[config.mk]
export PLATFORM = asap7
export DESIGN_NAME = io_out_arbiter
export DESIGN_NICKNAME = d
export VERILOG_FILES = /design/src/rtl/io_out_arbiter.sv
export SDC_FILE = /design/constraint.sdc
export NUM_CORES = 1
export LEC_CHECK = 0
export BUFFER_PORTS_ARGS = -buffer_cell BUFx4_ASAP7_75t_R
export CORE_MARGIN = 3
export CORE_UTILIZATION = 55
export CORNER = WC
export CTS_BUF_LIST = BUFx2_ASAP7_75t_R BUFx4_ASAP7_75t_R BUFx8_ASAP7_75t_R
export DETAILED_ROUTE_END_ITERATION = 16
export GPL_ROUTABILITY_DRIVEN = 0
export MAX_ROUTING_LAYER = M5
export PLACE_DENSITY_LB_ADDON = 0.25
export SYNTH_ARGS = -nofsm -noshare
export SYNTH_HDL_FRONTEND = slang
export SYNTH_SLANG_ARGS = --single-unit
export TNS_END_PERCENT = 50
[constraint.sdc]
# times in ps, capacitances in fF
create_clock -name wb_clk_i -period 580 [get_ports wb_clk_i]
set_input_delay 87 -clock wb_clk_i [delete_from_list [all_inputs] [get_ports wb_clk_i]]
set_output_delay 87 -clock wb_clk_i [all_outputs]
set_load 2 [all_outputs]
[src/rtl/io_out_arbiter.sv]
// io_out_arbiter: round-robin owner of the shared user pad bank.
// Optional stall watchdog enabled by defining IO_ARB_WATCHDOG_EN.
module io_out_arbiter #(
  parameter int NREQ        = 4,
  parameter int W           = 10,
  parameter int MAX_BURST   = 8,
  parameter int WDOG_CYCLES = 16
) (
  input  logic              wb_clk_i,
  input  logic              wb_rst_i,
  input  logic [NREQ-1:0]   req_i,
  input  logic [NREQ-1:0]   valid_i,
  input  logic [NREQ-1:0]   last_i,
  input  logic [NREQ*W-1:0] data_i,
  output logic [NREQ-1:0]   ready_o,
  output logic [NREQ-1:0]   gnt_o,
  output logic              busy_o,
  output logic [W-1:0]      io_out_o,
  output logic [W-1:0]      io_oeb_o,
  output logic              wdog_o
);

  localparam int PW = $clog2(NREQ);
  localparam int CW = $clog2(MAX_BURST + 1);
  localparam logic [CW-1:0] MAXC = CW'(MAX_BURST);

  typedef enum logic [1:0] {
    IDLE, TURN, OWN, HOLD
  } state_t;

  state_t          state;
  logic [PW-1:0]   ptr;
  logic [PW-1:0]   own;
  logic [CW-1:0]   cnt;
  logic [CW-1:0]   cnt_inc;
  logic [PW-1:0]   win;
  logic [PW-1:0]   win_nxt;
  logic            any;
  logic            beat;
  logic            done;
  logic            wd_hit;
  logic [W-1:0]    dsel;
  logic [PW-1:0]   idx;
  int              s;

  // Round-robin search: first requester at or after ptr, wrapping.
  always_comb begin
    win = '0;
    any = 1'b0;
    idx = '0;
    s   = 0;
    for (int i = 0; i < NREQ; i++) begin
      s = int'(ptr) + i;
      if (s >= NREQ) s = s - NREQ;
      idx = s[PW-1:0];
      if (!any && req_i[idx]) begin
        any = 1'b1;
        win = idx;
      end
    end
    win_nxt = (win == PW'(NREQ - 1)) ? '0 : win + 1'b1;
  end

  // Owner's data slice selection.
  always_comb begin
    dsel = '0;
    for (int k = 0; k < NREQ; k++)
      if (own == PW'(k)) dsel = data_i[k*W +: W];
  end

  assign ready_o = (state == OWN) ? gnt_o : '0;
  assign beat    = (state == OWN) && valid_i[own];
  assign cnt_inc = cnt + 1'b1;
  assign done    = (beat && (last_i[own] || cnt_inc == MAXC))
                 || !req_i[own] || wd_hit;

`ifdef IO_ARB_WATCHDOG_EN
  localparam int SW = $clog2(WDOG_CYCLES + 1);
  localparam logic [SW-1:0] WDC = SW'(WDOG_CYCLES);
  logic [SW-1:0] stall;

  assign wd_hit = (state == OWN) && !beat
                && (stall + 1'b1 == WDC);

  // Count consecutive beatless owner cycles; flag is sticky.
  always_ff @(posedge wb_clk_i) begin
    if (wb_rst_i) begin
      stall  <= '0;
      wdog_o <= 1'b0;
    end else if (state != OWN || beat) begin
      stall <= '0;
    end else if (wd_hit) begin
      stall  <= '0;
      wdog_o <= 1'b1;
    end else begin
      stall <= stall + 1'b1;
    end
  end
`else
  assign wd_hit = 1'b0;
  assign wdog_o = 1'b0;
`endif

  // Grant sequencer with registered pad and grant outputs.
  always_ff @(posedge wb_clk_i) begin
    if (wb_rst_i) begin
      state    <= IDLE;
      ptr      <= '0;
      own      <= '0;
      cnt      <= '0;
      gnt_o    <= '0;
      busy_o   <= 1'b0;
      io_out_o <= '0;
      io_oeb_o <= '1;
    end else begin
      unique case (state)
        IDLE, HOLD: begin
          io_oeb_o <= '1;
          if (any) begin
            state  <= TURN;
            own    <= win;
            ptr    <= win_nxt;
            gnt_o  <= NREQ'(1) << win;
            busy_o <= 1'b1;
          end else begin
            state  <= IDLE;
            busy_o <= 1'b0;
          end
        end
        TURN: begin
          state    <= OWN;
          cnt      <= '0;
          io_oeb_o <= '0;
        end
        OWN: begin
          if (beat) begin
            io_out_o <= dsel;
            cnt      <= cnt_inc;
          end
          if (done) begin
            state <= HOLD;
            gnt_o <= '0;
          end
        end
      endcase
    end
  end

endmodule

==> Word-level counts from Yosys, hierarchy flattened <==
Index checks and enable logic that the tools add are counted.
{ "word_totals": {"wordCells": 101, "out_inout_bits": 30, "in_bits": 54, "regBits": 35} }
{ "classes": {"eq_ne": 11, "order_cmp": 9, "n_reduce_logical": 21, "n_mux": 42, "shift": 1, "n_addsub": 9} }
{ "op_table": {"columns": ["operator", "n"], "rows": [
  ["$mux 10", 4],
  ["$mux 2", 10],
  ["$pmux 10 s2", 1],
  ["$mux 4", 4],
  ["$pmux 4 s2", 2],
  ["$lt 2x3->1 const B", 5],
  ["$bmux 1 s2", 7],
  ["$mux 1", 13],
  ["$eq 2x2->1 const B", 5],
  ["$ge 3x3->1 const B", 3],
  ["$sub 2x1->2 const B", 4],
  ["$add 2x2->3 const B", 2],
  ["$pmux 2 s3", 1],
  ["$reduce_and 2->1", 3],
  ["$reduce_bool 2->1", 3],
  ["$logic_and 1x1->1", 5],
  ["$add 4x1->4 const B", 1],
  ["$eq 2x1->1 const B", 2],
  ["$eq 4x4->1 const B", 1],
  ["$logic_not 1->1", 4],
  ["$logic_not 2->1", 2],
  ["$ne 2x2->1 const B", 2],
  ["$shl 1x2->4 const A", 1],
  ["$add 2x1->3 const B", 1],
  ["other kinds (6)", 7]
]} }

==> Logic depth before layout (Yosys ltp) <==
Gate-level depths: netlist (run 1).
{ "depth": {"depth_word": 17, "ltp_mapped": 8, "depth_no_buf": 5} }

==> Worst setup path before layout (run 1) <==
Ideal clock, no wire load.
{ "synth_timing": {"kind": "reg2reg", "from": "reg own[1]", "to": "reg cnt[1]", "n_path_buf": 2, "path_stages_with_launch": 8, "synth_period_minus_slack_ps": 411.9, "slack_ps": 168.1, "arrival_ps": 381.8, "required_time_ps": 550.0, "setup_time_ps": 30.0, "cell_sequence": "DFFHQNx1 > INVx2 > OA211x2 > OR3x1 > BUFx6f > BUFx12f > OR4x1 > NAND2x2"} }
{ "synth_via": {"elab_chain_cells": 5} }
{ "synth_lines": {"columns": ["item", "line_no", "rtl"], "rows": [
  ["from (decl)", "33", "logic [PW-1:0] own;"],
  ["from (signal assigned)", "121", "own <= win;"],
  ["$bmux 1 s2", "72", "assign beat = (state == OWN) && valid_i[own];"],
  ["$mux 1 (implied by the code)", "72", null],
  ["$logic_and 1x1->1", "72", null],
  ["$ne 2x2->1 (no source line)", null, null],
  ["$reduce_and 2->1 (no source line)", null, null],
  ["to (signal assigned)", "138", "cnt <= cnt_inc;"],
  ["to (decl)", "34", "logic [CW-1:0] cnt;"]
]} }
Every way passes these cells. The select of a mux whose other input is x is not followed.
A chain may end at the register's enable or synchronous reset.

==> Worst setup path after layout (run 1) <==
{ "layout_timing": {"from": "reg state[1]", "to": "reg cnt[2]"} }
{ "layout_via": {"elab_chain_cells": 4, "elab_cells_between_ends": 7, "cone_classes": "eq/ne (3); mux (1); reduce/logical (3)"} }
{ "layout_lines": {"columns": ["item", "line_no", "rtl"], "rows": [
  ["from (decl)", "31", "state_t state;"],
  ["from (signal assigned)", "107", "state <= IDLE;"],
  ["from (signal assigned)", "120", "state <= TURN;"],
  ["from (signal assigned)", "126", "state <= IDLE;"],
  ["$eq 2x2->1", "72, 116", null],
  ["$logic_and 1x1->1", "72", null],
  ["$ne 2x2->1 (no source line)", null, null],
  ["$reduce_and 2->1 (no source line)", null, null]
]} }
Parallel ways exist; a longest one is shown, timed or not.

==> summary.md, run 1 <==
| Metric | Value |
|---|---|
| Routed M3 length | `269 microns` |
| Drt pass-1 iters | `4` |
| FP Rows | `25` |
| WL final | `723 microns` |
| Layout Cells excl Fill | `356` |
| Final setup fails | `0` |
| Post-cts sizing count | `0` |
| Num CTS Buffers | `3` |
| TritonCTS clock tree | `done` |
| Post-route clock period utilization | `0.785` |
| Synth Register Bits | `26` |
| Total I/O pin count | `84` |
| M2 Wirelength | `276 microns` |
| Placed instance count | `352` |
| Overall power | `265 uW` |
| Sequential element share of the synthesized area | `0.269` |
| Input/output buffers | `82` |
| Antenna Nets Post-Route | `0` |
| Total number of vias | `2191` |
| Top cell type's share of synthesized area | `0.269` |
| CP max stage cell | `DFFHQNx1` |
| Die Width | `13.2 microns` |
| Vias per cell | `6.15` |
| Max Cap Viol | `0` |
| Hold buffers post-CTS | `0` |
| CP Max Fanout | `24` |
| Worst-path clk slew | `70 ps` |
| Fmax | `2200 MHz` |
| Tightest Pin Transition | `193 ps` |
| First-pass GRT wire length | `1.09 mm` |
| Final min period | `455 ps` |
| Crit Path Class | `flop to flop` |
| Clock skew | `9.31 ps` |
| Fraction of layout instances using a drive strength above 1 | `0.542` |
| Worst slew margin | `0.396` |
| Placeable core area | `48.1 sq um` |
| Final Hold Viols | `0` |
| Ant diodes | `0` |
| WP data arrival | `508 ps` |
| M4 routed WL | `123 microns` |
| All-Layer GR Usage | `0.0633` |
| Post-Syn Area | `28.2 sq um` |
| Longest Clk Path Bufs | `2` |
| Distinct cell type count after synthesis | `32` |
| Starting density of the core | `0.587` |
| CP required | `633 ps` |
| Top cells by area, synth | `DFFHQNx1 27%, AO21x1 7.7%, OA211x2 7.4%, AND2x2 7.1%, NAND2x1 6.2%` |
| Design Area, Final | `35.3 sq um` |
| Global route overflow | `0` |
| RSZ-0062 raised after global routing | `no` |
| Routed len/inst | `2.03 microns` |
| CP peak stage delay | `121 ps` |
| Skew-Pair Late Insertion Delay | `75 ps` |
| Max rail drop VDD | `1.61 mV` |
| Largest net degree at the start of global routing | `29` |
| Root Driver | `BUFx2` |
| Ys Warns | `1` |
| Outcome | `completed` |
| CP delay by family, top | `simple AND/OR/NAND/NOR gates` |
| Vias in the first global route | `2057` |
| Critical Path, Cell by Cell | `INVx1, NAND2x1, OR3x1, BUFx3, OR2x2, AND3x1` |
| Post-synth top cells | `32 x INVx1, 26 x DFFHQNx1, 25 x AO21x1, 23 x AND2x2, 23 x BUFx2` |
| Area Overhead vs Synth | `25.0%` |
| Worst path bufs/invs | `2` |
| Dominant cell type by area after synthesis | `DFFHQNx1` |
| H-tree lvl count | `1` |
| Leakage | `475 nW` |
| CP startpoint kind | `flop` |
| Most frequent cell after synthesis | `INVx1` |
| Initial drt markers | `106` |
| Final layout net count | `361` |
| Full die area | `173 sq um` |
| Chip Height | `13.2 microns` |
| Post-DP HPWL | `633 microns` |
| Clock sink total | `26` |
| Syn Nets | `309` |
| Slew Limit Fails | `0` |
| Syn_area_per_cell | `0.111 sq um` |
| Post-synth ARST share | `0` |
| CP Capture Type | `flop` |
| Post-DP Area | `34.9 sq um` |
| Setup bufs post-CTS | `0` |
| Pwr dens | `7500 nW/um^2` |
| DRC viols | `0` |
| Gate Count Post-Synth | `255` |
| Top_reg_cell synth | `DFFHQNx1` |
| Hold Path Class | `primary input to flop` |
| TNS Setup | `0 ps` |
## state kept, by name (all words and copies together), names as in the netlist
name	cells
own	2
io_out_o	10
ptr	2
io_oeb_o	1
busy_o	1
state	2
gnt_o	4
cnt	4
## cells in the final DEF, fill, tap and decap left out, types with 2 or more instances in the layout
cell type | synthesis | final
NOR2x1 | 5 | 5
INVx1 | 32 | 32
AND2x2 | 23 | 23
OR2x2 | 13 | 13
OA211x2 | 18 | 18
AO21x1 | 25 | 25
AOI21x1 | 2 | 2
OR3x1 | 3 | 3
OR4x1 | 3 | 3
BUFx4 | 0 | 82
DFFHQNx1 | 26 | 26
NAND2x1 | 20 | 20
AO32x1 | 4 | 4
OAI21x1 | 5 | 5
BUFx3 | 11 | 2
AO221x1 | 2 | 2
OA21x2 | 16 | 16
AND3x1 | 7 | 7
BUFx2 | 23 | 5
## routing by layer
layer	global-route usage	up-vias	part of all wire
M7	-	-	0
M6	-	0	0
M5	0.0231	0	0.073
M4	0.0405	36	0.17
M3	0.0769	161	0.37
M2	0.101	1070	0.38
M1	-	924	-
## cell families (layout without fill, tap and decap cells)
logic type,after synthesis,after routing,share of synthesized area
compound gates,78,78,0.302
simple gates,77,77,0.247
buf+inv,72,123,0.175
flops,26,26,0.269
other cells,1,1,0.00155
xor+xnor,1,1,0.00568
## metrics by stage
stage	hold WS (ps)	util	worst slack (ps)
after floorplan	74.5	-	168
after global placement	78.3	0.725	139
after detailed placement	78.2	0.725	139
after CTS	28.7	0.733	125
after global routing	23.8	0.733	107
final	29.6	0.733	125
## path summary, 6_finish.rpt
kind / from / end / slack (ps) / cells past startpoint
setup / recovery: state[1] / cnt[2] / 125 / 6
setup reg to reg: state[1] / cnt[2] / 125 / 6
hold / removal: wb_rst_i / cnt[0] / 30 / 2
hold reg to reg: io_oeb_o[8] / io_oeb_o[8] / 78 / 1
## cell type report
type / count / area [sq um]
Tie cell: 1 / 0.0437
Sequential cell: 26 / 7.58
Timing Repair Buffer: 86 / 8.69
Clock buffer: 4 / 0.394
Tap cell: 50 / 1.46
Multi-Input combinational cell: 156 / 15.7
Fill cell: 278 / 12.8
Inverter: 33 / 1.46
## where the power goes
part | switching, mW | leakage, nW | internal [mW]
registers | 0.0119 | 70.0 | 0.0658
clock network | 0.0121 | 6.13 | 0.00873
logic | 0.0747 | 399 | 0.0907
total | 0.0988 | 475 | 0.165
Note: power is estimated with default switching activity, not from simulation.
==> inputs of run 2 (changes only) <==
--- a/config.mk
+++ b/config.mk
@@ -7,7 +7,7 @@
 export LEC_CHECK = 0
 export BUFFER_PORTS_ARGS = -buffer_cell BUFx4_ASAP7_75t_R
 export CORE_MARGIN = 3
-export CORE_UTILIZATION = 55
+export CORE_UTILIZATION = 47
 export CORNER = WC
 export CTS_BUF_LIST = BUFx2_ASAP7_75t_R BUFx4_ASAP7_75t_R BUFx8_ASAP7_75t_R
 export DETAILED_ROUTE_END_ITERATION = 16
==> constraint.sdc (replaced) <==
# times in ps, capacitances in fF
create_clock -name wb_clk_i -period 390 [get_ports wb_clk_i]
set_input_delay 58.5 -clock wb_clk_i [delete_from_list [all_inputs] [get_ports wb_clk_i]]
set_output_delay 58.5 -clock wb_clk_i [all_outputs]
set_load 2 [all_outputs]
==> summary.md, run 2 (synthesis gave the netlist of run 1 again) <==
| Metric | Value |
|---|---|
| Post-Route Utilization | `0.664 (-0.0690)` |
| Die Width | `13.7 microns (+4.5%)` |
| Post-route clock period utilization | `1.04 (+0.253)` |
| Worst path bufs/invs | `1 (-1)` |
| Final setup fails | `16 (+16)` |
| Hold Path Class | `primary input to flop` |
| Clock sink total | `26 (unchanged)` |
| Failing checks | `setup timing` |
| TritonCTS clock tree | `done` |
| Vias per cell | `6.01 (-2.3%)` |
| Vias in the first global route | `2246 (+9.2%)` |
| Critical Path, Cell by Cell | `NAND2x1, OA211x2, OR3x2, BUFx6f, NAND2x1, OA211x2` |
| WL final | `770 microns (+6.5%)` |
| Ant diodes | `0 (unchanged)` |
| Worst-path clk slew | `67 ps (-2 ps)` |
| Largest Register | `io_out_o` |
| Total I/O pin count | `84 (unchanged)` |
| CP delay by family, top | `flip-flops` |
| WP data arrival | `459 ps (-49 ps)` |
| Max rail drop VDD | `2.45 mV (+52%)` |
| Worst slew margin | `0.645 (+0.250)` |
| Sw Pwr | `155 uW (+57%)` |
| CP required | `444 ps (-189 ps)` |
| Slew Limit Fails | `0 (unchanged)` |
| Root Driver | `BUFx2` |
| Final Hold Viols | `0 (unchanged)` |
| RSZ-0062 raised after global routing | `yes` |
| Post-DP HPWL | `648 microns (+2.4%)` |
| Outcome | `complete, but fails checks` |
| Sequential power share | `0.274 (-0.020)` |
| Fraction of layout instances using a drive strength above 1 | `0.587 (+0.0447)` |
| Full die area | `189 sq um (+9.1%)` |
| Num CTS Buffers | `3 (unchanged)` |
| Clock skew | `8.33 ps (-0.984 ps)` |
| Net Sw Frac | `0.373 (-0.000831)` |
| Max Cap Viol | `0 (unchanged)` |
| All-Layer GR Usage | `0.0630 (-0.000296)` |
| CP peak stage delay | `128 ps (+7 ps)` |
| Fmax | `2470 MHz (+12%)` |
| Global route overflow | `0 (unchanged)` |
| Overall power | `417 uW (+58%)` |
| Final layout net count | `383 (+6.1%)` |
| Max reg flops | `10 (unchanged)` |
| CP Capture Type | `flop` |
| Longest Clk Path Bufs | `2 (unchanged)` |
| CP startpoint kind | `flop` |
| Placeable core area | `56.3 sq um (+17%)` |
| Crit Path Class | `flop to flop` |
| Top Registers | `io_out_o x10, cnt x4, gnt_o x4` |
| First-pass GRT wire length | `1.19 mm (+8.5%)` |
| Drt pass-1 iters | `4 (unchanged)` |
| Routed M3 length | `288 microns (+7.1%)` |
| Most frequent cells in the layout | `82 x BUFx4, 31 x INVx1, 26 x DFFHQNx1` |
| H-tree lvl count | `1 (unchanged)` |
| Antenna Nets Post-Route | `0 (unchanged)` |
| Chip Height | `13.7 microns (+4.5%)` |
| CP max stage cell | `DFFHQNx1` |
| FP Rows | `27 (+8.0%)` |
| Worst setup margin | `-14.8 ps (-140 ps)` |
| Starting density of the core | `0.501 (-0.0852)` |
| Area Overhead vs Synth | `32.5%` |
| Pint | `261 uW (+58%)` |
| Initial drt markers | `45 (-58%)` |
| Largest net degree at the start of global routing | `22 (-24%)` |
| Final min period | `405 ps (-50.4 ps)` |
| M2 Wirelength | `295 microns (+6.9%)` |
| Part of the power in the clock network | `0.058 (-0.021)` |
| Leakage | `517 nW (+9.0%)` |
| Total number of vias | `2291 (+4.6%)` |
| Commonest non-fill, non-tap cell in the layout | `BUFx4` |
| Pwr dens | `11200 nW/um^2 (+49%)` |
| Skew-Pair Late Insertion Delay | `75 ps (about the same)` |
| Comb pwr share | `0.668 (+0.041)` |
| Tightest Pin Transition | `114 ps (-79.9 ps)` |
| DRC viols | `0 (unchanged)` |
| Routed len/inst | `2.02 microns (-0.49%)` |
| Input/output buffers | `82 (unchanged)` |
| CP Max Fanout | `7 (-71%)` |
| M4 routed WL | `131 microns (+6.5%)` |
run 2: stage by stage:
stage,std cells,setup WS [ps],area [sq um],hold slack [ps],setup TNS (ps)
after floorplan,255,-16.6,28.4,74.5,-78.0
after global placement,369,-5.83,36.2,76.7,-29.6
after detailed placement,369,-11.9,36.2,77.5,-96.0
after CTS,377,-10.3,36.9,3.91,-106
after global routing,381,-24.8,37.4,22.8,-302
final,381,-14.8,37.4,26.5,-153
run 2: cell type report:
class / instances / area [sq um]
multi-input combinational: 156 / 15.8
tap: 54 / 1.57
tie: 1 / 0.0437
inverter: 33 / 1.47
clock buffer: 3 / 0.219
fill: 317 / 18.9
timing repair buffer: 108 / 10.7
sequential: 26 / 7.58
run 2: path summary, 6_finish.rpt:
path	to	cells past startpoint	start	slack, ps
worst min register to register	io_oeb_o[8]	1	io_oeb_o[8]	75
worst max-delay path	io_out_o[4]	6	own[0]	-15
worst max register to register	io_out_o[4]	6	own[0]	-15
worst min-delay path	state[0]	3	wb_rst_i	27
run 2: layer usage:
layer  GRT usage  part of all wire  up-vias
M5        0.0228             0.070        0
M4        0.0398              0.17       40
M3        0.0771              0.37      139
M6             -                 0        0
M2         0.101              0.38     1145
M1             -                 -      967
M7             -                 0        -
run 2: what timing repair did:
item | in CTS | in global routing
pin swaps | 12 | 4
gates cloned | 3 | 0
resized for setup | 9 | 5
hold endpoints to repair | 0 | 1
hold buffers | 0 | 1
endpoints found under the setup margin | 19 | 20
setup buffers | 2 | 3
run 2: power groups by stage:
stage | Clock, mW | Sequential (mW) | Combinational [mW]
final | 0.0240 | 0.114 | 0.279
after global routing | 0.0256 | 0.116 | 0.294
after CTS | 0.0239 | 0.114 | 0.277
after detailed placement | 0 | 0.117 | 0.267
after global placement | 0 | 0.117 | 0.265
after floorplan | 0 | 0.115 | 0.219
run 2: worst register-to-register path: cells and delay by family (launching register included):
kind                   cells  stage delay [ps]
AO/OA/AOI/OAI              2               97
buffers and inverters      1               44
AND/OR/NAND/NOR            3              116
flip-flops                 1              128
